--- config.mk ---
export PLATFORM = asap7
export DESIGN_NAME = mmio_timeout_cpl_gen
export DESIGN_NICKNAME = d
export VERILOG_FILES = /design/src/rtl/prtcl_chkr_pkg.sv /design/src/rtl/cpl_hdr_builder.sv /design/src/rtl/mmio_timeout_cpl_gen.sv
export SDC_FILE = /design/constraint.sdc
export NUM_CORES = 1
export LEC_CHECK = 0
export BUFFER_PORTS_ARGS = -buffer_cell BUFx3_ASAP7_75t_R
export CAP_MARGIN = 30
export CORE_AREA = 1 1 38.4 38.6
export CORNER = TC
export DETAILED_ROUTE_END_ITERATION = 10
export DIE_AREA = 0 0 39.4 39.6
export GPL_TIMING_DRIVEN = 0
export PLACE_DENSITY_LB_ADDON = 0.3
export SETUP_SLACK_MARGIN = 20.0
export SYNTH_ARGS = -nofsm -noshare
export SYNTH_HDL_FRONTEND = slang
export SYNTH_HIERARCHICAL = 1
export SYNTH_MINIMUM_KEEP_SIZE = 0
export SYNTH_SLANG_ARGS = --single-unit
--- constraint.sdc ---
# times in ps, capacitances in fF
create_clock -name clk -period 456 [get_ports clk]
set_clock_uncertainty 10 [all_clocks]
set_input_delay 91.2 -clock clk [delete_from_list [all_inputs] [get_ports clk]]
set_output_delay 91.2 -clock clk [all_outputs]
set_load 5 [all_outputs]
--- src/rtl/prtcl_chkr_pkg.sv ---
// Shared protocol-checker types: pending MMIO read info, the 3DW completion
// header layout and the completion-generator FSM states.
package prtcl_chkr_pkg;

  localparam int PCIE_TAG_WIDTH   = 10;
  localparam int PCIE_LEN_WIDTH   = 10;
  localparam int PCIE_REQID_WIDTH = 16;
  localparam int PCIE_ADDR_WIDTH  = 64;

  typedef struct packed {
    logic [PCIE_TAG_WIDTH-1:0]   tag;
    logic [PCIE_LEN_WIDTH-1:0]   dw0_len;
    logic [PCIE_REQID_WIDTH-1:0] requester_id;
    logic [PCIE_ADDR_WIDTH-1:0]  addr;
  } t_mmio_timeout_hdr_info;

  // DW0 sits in the low 32 bits, DW3 (unused for a 3DW header) in the top 32.
  typedef struct packed {
    logic [31:0]                 rsvd_dw3;
    logic [PCIE_REQID_WIDTH-1:0] requester_id;
    logic [7:0]                  tag_lo;
    logic                        rsvd_dw2;
    logic [6:0]                  lower_addr;
    logic [15:0]                 completer_id;
    logic [2:0]                  status;
    logic                        bcm;
    logic [11:0]                 byte_count;
    logic [2:0]                  fmt;
    logic [4:0]                  cpl_type;
    logic                        tag_9;
    logic [2:0]                  tc;
    logic                        tag_8;
    logic                        attr_hi;
    logic                        ln;
    logic                        th;
    logic                        td;
    logic                        ep;
    logic [1:0]                  attr;
    logic [1:0]                  at;
    logic [PCIE_LEN_WIDTH-1:0]   length;
  } t_cpl_hdr;

  localparam logic [2:0] CPL_FMT_NODATA = 3'b000;
  localparam logic [2:0] CPL_FMT_DATA   = 3'b010;
  localparam logic [4:0] CPL_TYPE       = 5'b01010;
  localparam logic [2:0] CPL_STS_SC     = 3'b000;
  localparam logic [2:0] CPL_STS_UR     = 3'b001;

  typedef enum logic [1:0] {
    CPL_IDLE,
    CPL_BUILD,
    CPL_SEND,
    CPL_ACK
  } t_cpl_gen_state;

endpackage

--- src/rtl/cpl_hdr_builder.sv ---
// Combinational completion former: turns a pending read's info into a
// single-beat completion (header in tdata[127:0], payload from bit 128).
module cpl_hdr_builder
  import prtcl_chkr_pkg::*;
#(
  parameter int          TDATA_WIDTH      = 512,
  parameter logic [31:0] CPL_DATA_PATTERN = 32'hFFFF_FFFF,
  parameter logic [15:0] COMPLETER_ID     = 16'h0000,
  parameter int          MAX_CPL_DW       = 2
) (
  input  t_mmio_timeout_hdr_info   info,
  output logic [TDATA_WIDTH-1:0]   cpl_tdata
);

  t_cpl_hdr hdr;
  logic     with_data;
  logic     unused_addr_hi;

  assign unused_addr_hi = ^info.addr[PCIE_ADDR_WIDTH-1:7];

  // A zero length encodes 1024 DW, which is always beyond what we answer.
  assign with_data = (info.dw0_len != '0) &&
                     (info.dw0_len <= PCIE_LEN_WIDTH'(MAX_CPL_DW));

  always_comb begin
    hdr              = '0;
    hdr.fmt          = with_data ? CPL_FMT_DATA : CPL_FMT_NODATA;
    hdr.cpl_type     = CPL_TYPE;
    hdr.tag_9        = info.tag[9];
    hdr.tag_8        = info.tag[8];
    hdr.tag_lo       = info.tag[7:0];
    hdr.length       = with_data ? info.dw0_len : '0;
    hdr.completer_id = COMPLETER_ID;
    hdr.status       = with_data ? CPL_STS_SC : CPL_STS_UR;
    hdr.byte_count   = with_data ? {info.dw0_len, 2'b00} : 12'd4;
    hdr.requester_id = info.requester_id;
    hdr.lower_addr   = {info.addr[6:2], 2'b00};

    cpl_tdata        = '0;
    cpl_tdata[127:0] = hdr;
    for (int i = 0; i < MAX_CPL_DW; i++) begin
      if (with_data && (PCIE_LEN_WIDTH'(i) < info.dw0_len)) begin
        cpl_tdata[128 + 32*i +: 32] = CPL_DATA_PATTERN;
      end
    end
  end

endmodule

--- src/rtl/mmio_timeout_cpl_gen.sv ---
// Synthesizes completions for timed-out MMIO reads and merges them into the
// AFU TX stream at packet boundaries; drops AFU packets while blocking.
module mmio_timeout_cpl_gen
  import prtcl_chkr_pkg::*;
#(
  parameter int          TDATA_WIDTH      = 512,
  parameter logic [31:0] CPL_DATA_PATTERN = 32'hFFFF_FFFF,
  parameter logic [15:0] COMPLETER_ID     = 16'h0000,
  parameter int          MAX_CPL_DW       = 2
) (
  input  logic                   clk,
  input  logic                   rst_n,
  input  logic                   i_next_pending_mmio_rdy,
  input  t_mmio_timeout_hdr_info i_mmio_timeout_info,
  input  logic                   i_blocking_traffic,
  output logic                   o_mmio_rd_rsp_ack,
  input  logic                   i_afu_tvalid,
  output logic                   o_afu_tready,
  input  logic [TDATA_WIDTH-1:0] i_afu_tdata,
  input  logic                   i_afu_tlast,
  output logic                   o_tx_tvalid,
  input  logic                   i_tx_tready,
  output logic [TDATA_WIDTH-1:0] o_tx_tdata,
  output logic                   o_tx_tlast,
  output logic [15:0]            o_cpl_gen_cnt
);

  t_cpl_gen_state         state_q, state_d;
  t_mmio_timeout_hdr_info info_q, info_d;
  logic                   afu_in_pkt_q, afu_in_pkt_d;
  logic                   drop_q, drop_d;
  logic                   cpl_in_reg_q, cpl_in_reg_d;
  logic                   tx_tvalid_q, tx_tvalid_d;
  logic                   tx_tlast_q, tx_tlast_d;
  logic [TDATA_WIDTH-1:0] tx_tdata_q, tx_tdata_d;
  logic                   ack_q, ack_d;
  logic [15:0]            cnt_q, cnt_d;

  logic                   out_load;
  logic                   drop_mode;
  logic                   afu_tready;
  logic                   afu_accept;
  logic [TDATA_WIDTH-1:0] cpl_tdata;

  cpl_hdr_builder #(
    .TDATA_WIDTH      (TDATA_WIDTH),
    .CPL_DATA_PATTERN (CPL_DATA_PATTERN),
    .COMPLETER_ID     (COMPLETER_ID),
    .MAX_CPL_DW       (MAX_CPL_DW)
  ) u_cpl_hdr_builder (
    .info      (info_q),
    .cpl_tdata (cpl_tdata)
  );

  assign out_load   = !tx_tvalid_q || i_tx_tready;
  // Drop decision is taken at the first beat and held for the whole packet.
  assign drop_mode  = afu_in_pkt_q ? drop_q : i_blocking_traffic;
  assign afu_accept = i_afu_tvalid && afu_tready;

  always_comb begin
    state_d      = state_q;
    info_d       = info_q;
    afu_in_pkt_d = afu_in_pkt_q;
    drop_d       = drop_q;
    cpl_in_reg_d = cpl_in_reg_q;
    tx_tvalid_d  = tx_tvalid_q;
    tx_tlast_d   = tx_tlast_q;
    tx_tdata_d   = tx_tdata_q;
    ack_d        = 1'b0;
    cnt_d        = cnt_q;
    afu_tready   = 1'b0;

    unique case (state_q)
      CPL_IDLE: begin
        afu_tready = drop_mode ? 1'b1 : out_load;
        if (out_load) begin
          tx_tvalid_d = i_afu_tvalid && !drop_mode;
          tx_tdata_d  = i_afu_tdata;
          tx_tlast_d  = i_afu_tlast;
        end
        if (i_next_pending_mmio_rdy && !afu_in_pkt_q && !(i_afu_tvalid && afu_tready)) begin
          info_d  = i_mmio_timeout_info;
          state_d = CPL_BUILD;
        end
      end
      CPL_BUILD: begin
        if (out_load) begin
          tx_tvalid_d  = 1'b1;
          tx_tdata_d   = cpl_tdata;
          tx_tlast_d   = 1'b1;
          cpl_in_reg_d = 1'b1;
        end
        state_d = CPL_SEND;
      end
      CPL_SEND: begin
        // Completion may still be waiting behind a stalled AFU beat.
        if (cpl_in_reg_q) begin
          if (tx_tvalid_q && i_tx_tready) begin
            tx_tvalid_d  = 1'b0;
            cpl_in_reg_d = 1'b0;
            ack_d        = 1'b1;
            state_d      = CPL_ACK;
          end
        end else if (out_load) begin
          tx_tvalid_d  = 1'b1;
          tx_tdata_d   = cpl_tdata;
          tx_tlast_d   = 1'b1;
          cpl_in_reg_d = 1'b1;
        end
      end
      CPL_ACK: begin
        if (cnt_q != 16'hFFFF) begin
          cnt_d = cnt_q + 16'd1;
        end
        state_d = CPL_IDLE;
      end
      default: state_d = CPL_IDLE;
    endcase

    if (afu_accept) begin
      afu_in_pkt_d = !i_afu_tlast;
      if (!afu_in_pkt_q) begin
        drop_d = i_blocking_traffic;
      end
    end
  end

  always_ff @(posedge clk or negedge rst_n) begin
    if (!rst_n) begin
      state_q      <= CPL_IDLE;
      info_q       <= '0;
      afu_in_pkt_q <= 1'b0;
      drop_q       <= 1'b0;
      cpl_in_reg_q <= 1'b0;
      tx_tvalid_q  <= 1'b0;
      tx_tlast_q   <= 1'b0;
      tx_tdata_q   <= '0;
      ack_q        <= 1'b0;
      cnt_q        <= '0;
    end else begin
      state_q      <= state_d;
      info_q       <= info_d;
      afu_in_pkt_q <= afu_in_pkt_d;
      drop_q       <= drop_d;
      cpl_in_reg_q <= cpl_in_reg_d;
      tx_tvalid_q  <= tx_tvalid_d;
      tx_tlast_q   <= tx_tlast_d;
      tx_tdata_q   <= tx_tdata_d;
      ack_q        <= ack_d;
      cnt_q        <= cnt_d;
    end
  end

  assign o_afu_tready      = afu_tready;
  assign o_tx_tvalid       = tx_tvalid_q;
  assign o_tx_tdata        = tx_tdata_q;
  assign o_tx_tlast        = tx_tlast_q;
  assign o_mmio_rd_rsp_ack = ack_q;
  assign o_cpl_gen_cnt     = cnt_q;

endmodule
==> results of run 1 <==
-- flip-flops by register name, summed over array words and instances, names as in the netlist --
name / cells
o_tx_tdata: 512
info_q: 41
o_cpl_gen_cnt: 16
state_q: 2
afu_in_pkt_q: 1
cpl_in_reg_q: 1
drop_q: 1
o_mmio_rd_rsp_ack: 1
o_tx_tlast: 1
o_tx_tvalid: 1
-- routing by layer --
layer / vias up / track usage / share of wire
M1: 15550 / - / -
M2: 21830 / 0.2625 / 0.34
M3: 2874 / 0.2253 / 0.42
M4: 714 / 0.07579 / 0.16
M5: 12 / 0.05312 / 0.076
M6: 4 / 0.0005472 / 0.00072
M7: - / 0 / 0
-- critical path, cell delays in order, from the launching register on --
cell and delay (ps):
DFFASRHQNx1 65, BUFx2 40, NAND2x1 32, NOR2x1 15, BUFx3 26
-- worst max path at each step --
stage	from	endpoint	slack (ps)	cells past startpoint
after floorplan	info_q[85]	o_tx_tdata[35]	144	8
after global placement	rst_n	o_tx_tdata[20]	-455	1
after detailed placement	i_tx_tready	o_tx_tdata[260]	73	7
after CTS	state_q[1]	o_afu_tready	65	4
after global routing	state_q[1]	o_afu_tready	58	4
final	state_q[1]	o_afu_tready	74	4
-- power by group through the flow --
| stage | clock network, mW | registers [mW] | logic [mW] |
|---|---|---|---|
| CTS | 1.23 | 2.96 | 9.10 |
| global route | 1.28 | 2.99 | 9.46 |
| finish | 1.22 | 2.96 | 9.08 |
| detailed placement | 0 | 2.99 | 9.07 |
| global placement | 0 | 3.01 | 9.03 |
| floorplan | 0 | 2.97 | 6.90 |
-- repair_timing --
item / CTS / global route
hold endpoints to repair: 37 / 0
setup endpoints to repair: 0 / 0
hold buffers: 6 / 0
-- through the flow --
stage / utilization / instances
after floorplan: - / 5127
after detailed placement: 0.4706 / 6570
after global routing: 0.4824 / 6642
final: 0.4824 / 6642
after CTS: 0.4818 / 6640
after global placement: 0.4687 / 6564
-- cell type report --
type | instances | area, um^2
Tap cell | 346 | 10.09
Inverter | 588 | 25.78
Fill cell | 7424 | 720.7
Buffer | 757 | 56.18
Tie cell | 988 | 43.22
Clock buffer | 52 | 13.76
Multi-Input combinational cell | 2217 | 203.1
Timing Repair Buffer | 1105 | 99.52
Clock inverter | 12 | 1.298
Sequential cell | 577 | 218.7
==> results_dict.tcl, run 1 <==
set metrics [dict create \
    status "finished clean" \
    routedWlPerCell_um 2.504 \
    endpoint_kind "output port" \
    yosys_warnings 33 \
    totalWireLength_um 16630 \
    finalPower_mw 13.26 \
    hp-class "input port to flip-flop" \
    r2r-end "o_tx_tdata[260]" \
    start_util 0.3619 \
    cts_buffer_depth 3 \
    cap_violations 0 \
    p_seq_frac 0.223 \
    critPathKind "flip-flop to output port" \
    r2r-start "state_q[1]" \
    syn-mean-instance-area_um2 0.1217 \
    placed_cell_area_um2 655.3 \
    die_h_um 39.60 \
    fin_tns_setup_ps 0 \
    layout_common_cells "1144 x BUFx3, 1028 x AND2x2, 709 x BUFx2" \
    drive_above_1_share 0.5548 \
    grt_usage 0.1239 \
    fin_crit_sh 0.8388 \
    p_sw_mw 5.498 \
    fin_crit_ps 382.5 \
    syn_area_um2 503.9 \
    ioPinCount 1151 \
    setup_viol 0 \
    clock_latency_ps 101 \
    firstDrtPassIters 4 \
    tightest_slew_ps 270.2 \
    cp-start-kind "flip-flop" \
    holdWs_ps 10.66 \
    ant_nets 0 \
    r2r_setup_slack_ps 78 \
    setup_slack_ps 73.51 \
    final_common_cell "BUFx3" \
    grt_pass1_wl_um 23230 \
    gp_congestion 0.6263 \
    rr_worst_depth 6 \
    m2Wirelength_um 5633 \
    stdcell_area_um2 671.7 \
    irDropWorstVdd_v 0.007503 \
    power_frac_clock 0.092 \
    drt_iter0_drc 768 \
    finalHoldViolations 0 \
    crit_arrival_ps 281 \
    numCtsBuffers 37 \
    core_um2 1392 \
    cts_setup_buffers 0 \
    die_x_um 39.40 \
    die_area_um2 1560 \
    combPwrFrac 0.685 \
    portBuffers 1091 \
    syn_inst 4142 \
    dp_hpwl_um 13460 \
    sw_frac_of_total 0.4145 \
    clk_pin_slew_ps 17 \
    clockRootBuffer "BUFx8" \
    holdPathStages 3 \
    rows 138 \
    hold_end "info_q[70]" \
    fin_nets 6890 \
    critical_path_required_ps 355 \
    grt_pass1_vias 36340 \
    grt_overflow 0 \
    power.internal_mw 7.766 \
    cts_tree "done" \
    dp_slack_ps 72.59 \
    crit_fanout 10 \
    num_vias 40980 \
    fmax_mhz 2614 \
    htreeDepth 2 \
    rsz0062_at_grt "false" \
    wl_m3_um 7058 \
    pwr_density_cell_nw_per_um2 19750 \
    drc 0 \
    hp-start "i_mmio_timeout_info[70]" \
    cts.repair.resized 0 \
    slew_headroom 0.1558 \
    wl_m4_um 2655 \
    areaGrowthSynthToFinish_pct 33.29 \
    grt_max_degree 110 \
    antennaDiodeCount 0 \
    power.leakage_nw 544.0 \
    maxSlewViolCount 0 \
    via_per_inst 6.170 \
    clock_sinks 577 \
]
Note: power is estimated with default switching activity, not from simulation.
==> run 2, diff against run 1 <==
--- a/config.mk
+++ b/config.mk
@@ -7,10 +7,10 @@
 export LEC_CHECK = 0
 export BUFFER_PORTS_ARGS = -buffer_cell BUFx3_ASAP7_75t_R
 export CAP_MARGIN = 30
-export CORE_AREA = 1 1 38.4 38.6
+export CORE_AREA = 1 1 38.5 38.7
 export CORNER = TC
 export DETAILED_ROUTE_END_ITERATION = 10
-export DIE_AREA = 0 0 39.4 39.6
+export DIE_AREA = 0 0 39.5 39.7
 export GPL_TIMING_DRIVEN = 0
 export PLACE_DENSITY_LB_ADDON = 0.3
 export SETUP_SLACK_MARGIN = 20.0
==> constraint.sdc (replaced) <==
# times in ps, capacitances in fF
create_clock -name clk -period 340 [get_ports clk]
set_clock_uncertainty 10 [all_clocks]
set_input_delay 68 -clock clk [delete_from_list [all_inputs] [get_ports clk]]
set_output_delay 68 -clock clk [all_outputs]
set_load 5 [all_outputs]
==> run 2 against run 1 <==
  * The flow now finishes with violations (slew limit, setup timing)
  * Clock power increased by 34%
  * Flip-flop and latch count unchanged
  * Utilization grew 1.7 points
  * Register-to-register slack got worse by 84 ps
  * Via count up 1.5%
  * Final cell count rose by 1.9%
  * Global-route usage grew 0.060 points
==> results_dict.tcl, run 2 (synthesis gave the netlist of run 1 again) <==
set metrics [dict create \
    sw_frac_of_total 0.4062 \
    clock_latency_ps 97 \
    antennaDiodeCount 0 \
    rr_worst_depth 9 \
    slew_headroom -0.003646 \
    clk_pin_slew_ps 16 \
    setup_viol 8 \
    fin_crit_sh 1.021 \
    grt.busiest_layer "M2" \
    p_sw_mw 7.591 \
    crit_arrival_ps 269 \
    drc 0 \
    cap_violations 0 \
    clock_sinks 577 \
    grtUsagem3 0.2235 \
    totalWireLength_um 16890 \
    die_h_um 39.70 \
    htreeDepth 2 \
    fillCellCount 7640 \
    largest_reg_flops 512 \
    firstDrtPassIters 4 \
    finalPower_mw 18.69 \
    tightest_slew_ps 321.2 \
    m4_usage 0.08106 \
    rows 139 \
    final_common_cell "BUFx3" \
    drt_iter0_drc 763 \
    rsz0062_at_grt "true" \
    num_vias 41600 \
    irDropWorstVdd_v 0.01197 \
    ioPinCount 1151 \
    gp_congestion 0.6075 \
    power.leakage_nw 604.6 \
    grt_usage 0.1245 \
    core_um2 1404 \
    power.internal_mw 11.10 \
    ant_nets 0 \
    grt_overflow 0 \
    cts_tree "done" \
    die_x_um 39.50 \
    fin_crit_ps 347.1 \
    grt_max_degree 120 \
    start_util 0.3588 \
    multi_input_area_um2 208.8 \
    regArea_um2 218.7 \
    utilization 0.4994 \
    areaGrowthSynthToFinish_pct 39.20 \
    clockRootBuffer "BUFx8" \
    pwr_density_cell_nw_per_um2 26640 \
    hp-class "input port to flip-flop" \
    critPathKind "flip-flop to output port" \
    portBuffers 1091 \
    maxSlewViolCount 14 \
    die_area_um2 1568 \
    drive_above_1_share 0.5639 \
    combPwrFrac 0.700 \
    use_m2 0.2695 \
    via_per_inst 6.146 \
    setup_slack_ps -7.138 \
    layout_common_cells "1224 x BUFx3, 938 x AND2x2, 585 x INVx1, 585 x BUFx2, 579 x TIEHIx1" \
    endpoint_kind "output port" \
    dp_hpwl_um 13340 \
    cp-start-kind "flip-flop" \
    critical_path_required_ps 262 \
    numCtsBuffers 36 \
    finalHoldViolations 0 \
    violations "slew limit, setup timing" \
    p_seq_frac 0.212 \
    power_frac_clock 0.087 \
    grt_pass1_wl_um 23520 \
    cts_buffer_depth 3 \
    routedWlPerCell_um 2.495 \
    holdPathStages 4 \
    status "complete, but fails checks" \
    fin_nets 7014 \
    fmax_mhz 2881 \
    grt_pass1_vias 37130 \
    crit_fanout 5 \
]
## run 2: cell count changes in the layout (fill, tap and decap cells not counted), moves of 3 or more
cell	delta
AND2x2	-90
AND2x4	+89
AND2x6	+3
BUFx12f	+26
BUFx2	-124
BUFx3	+80
BUFx4f	+41
BUFx6f	+97
BUFx8	+4
INVx11	+3
## run 2: stage by stage
| stage | hold WS [ps] | area [um^2] | setup slack [ps] | std cells | TNS [ps] |
|---|---|---|---|---|---|
| after CTS | 0.4396 | 689.4 | -20.02 | 6745 | -20.02 |
| after floorplan | 36.84 | 547.0 | 28.09 | 5127 | 0 |
| after detailed placement | 49.94 | 654.9 | -29.13 | 6571 | -4680 |
| final | 11.71 | 701.4 | -7.138 | 6769 | -28.84 |
| after global routing | 1.374 | 701.4 | -21.70 | 6769 | -149.5 |
| after global placement | 49.41 | 652.6 | -560.8 | 6566 | -275294 |
## run 2: per-layer routing
metal  share of wire  vias to the layer above  wire [um]
M7                 0                        -          0
M2              0.34                    22100       5802
M1                 -                    15800          -
M6           0.00024                        0          4
M3              0.42                     3089       7029
M4              0.18                      611       2976
M5             0.064                        6       1077
## run 2: layout make-up
type / instances / share of cell area
plain buffers: 757 / 0.09672
clock buffers: 56 / 0.02014
clock inverters: 8 / 0.001351
inverters: 588 / 0.03702
multi-input cells: 2219 / 0.2977
flip-flops and latches: 577 / 0.3118
well taps: 348 / 0.01447
tie cells: 988 / 0.06161
repair buffers: 1223 / 0.1580
repair inverters: 5 / 0.001164
## run 2: power by group through the flow
stage | sequential [mW] | combinational, mW | clock (mW)
after floorplan | 3.98 | 9.25 | 0
after global placement | 4.04 | 12.1 | 0
after detailed placement | 4.02 | 12.1 | 0
after CTS | 3.97 | 12.5 | 1.65
after global routing | 4.01 | 13.6 | 1.71
final | 3.97 | 13.1 | 1.63
## run 2: critical path: stages (launching register included)
cell and delay (ps):
DFFASRHQNx1 75, OR2x2 31, AND3x1 27, NOR2x1 15, BUFx6f 22
## run 2: worst paths after layout
check                                         from           endpoint  slack (ps)
max                                   afu_in_pkt_q       o_afu_tready          -7
min                        i_mmio_timeout_info[68]         info_q[68]          12
max reg2reg                             info_q[84]    o_tx_tdata[162]          -6
min reg2reg                      o_cpl_gen_cnt[15]  o_cpl_gen_cnt[15]          50
max in group asynchronous                    rst_n          info_q[4]          20
min in group asynchronous                    rst_n     o_tx_tdata[28]          13
## run 2: timing repair
item / 4_1_cts / 5_1_grt
gates cloned: 8 / 8
endpoints found under the setup margin: 488 / 438
hold endpoints to repair: 141 / 0
setup buffers: 16 / 15
hold buffers: 86 / 0
pin swaps: 63 / 55
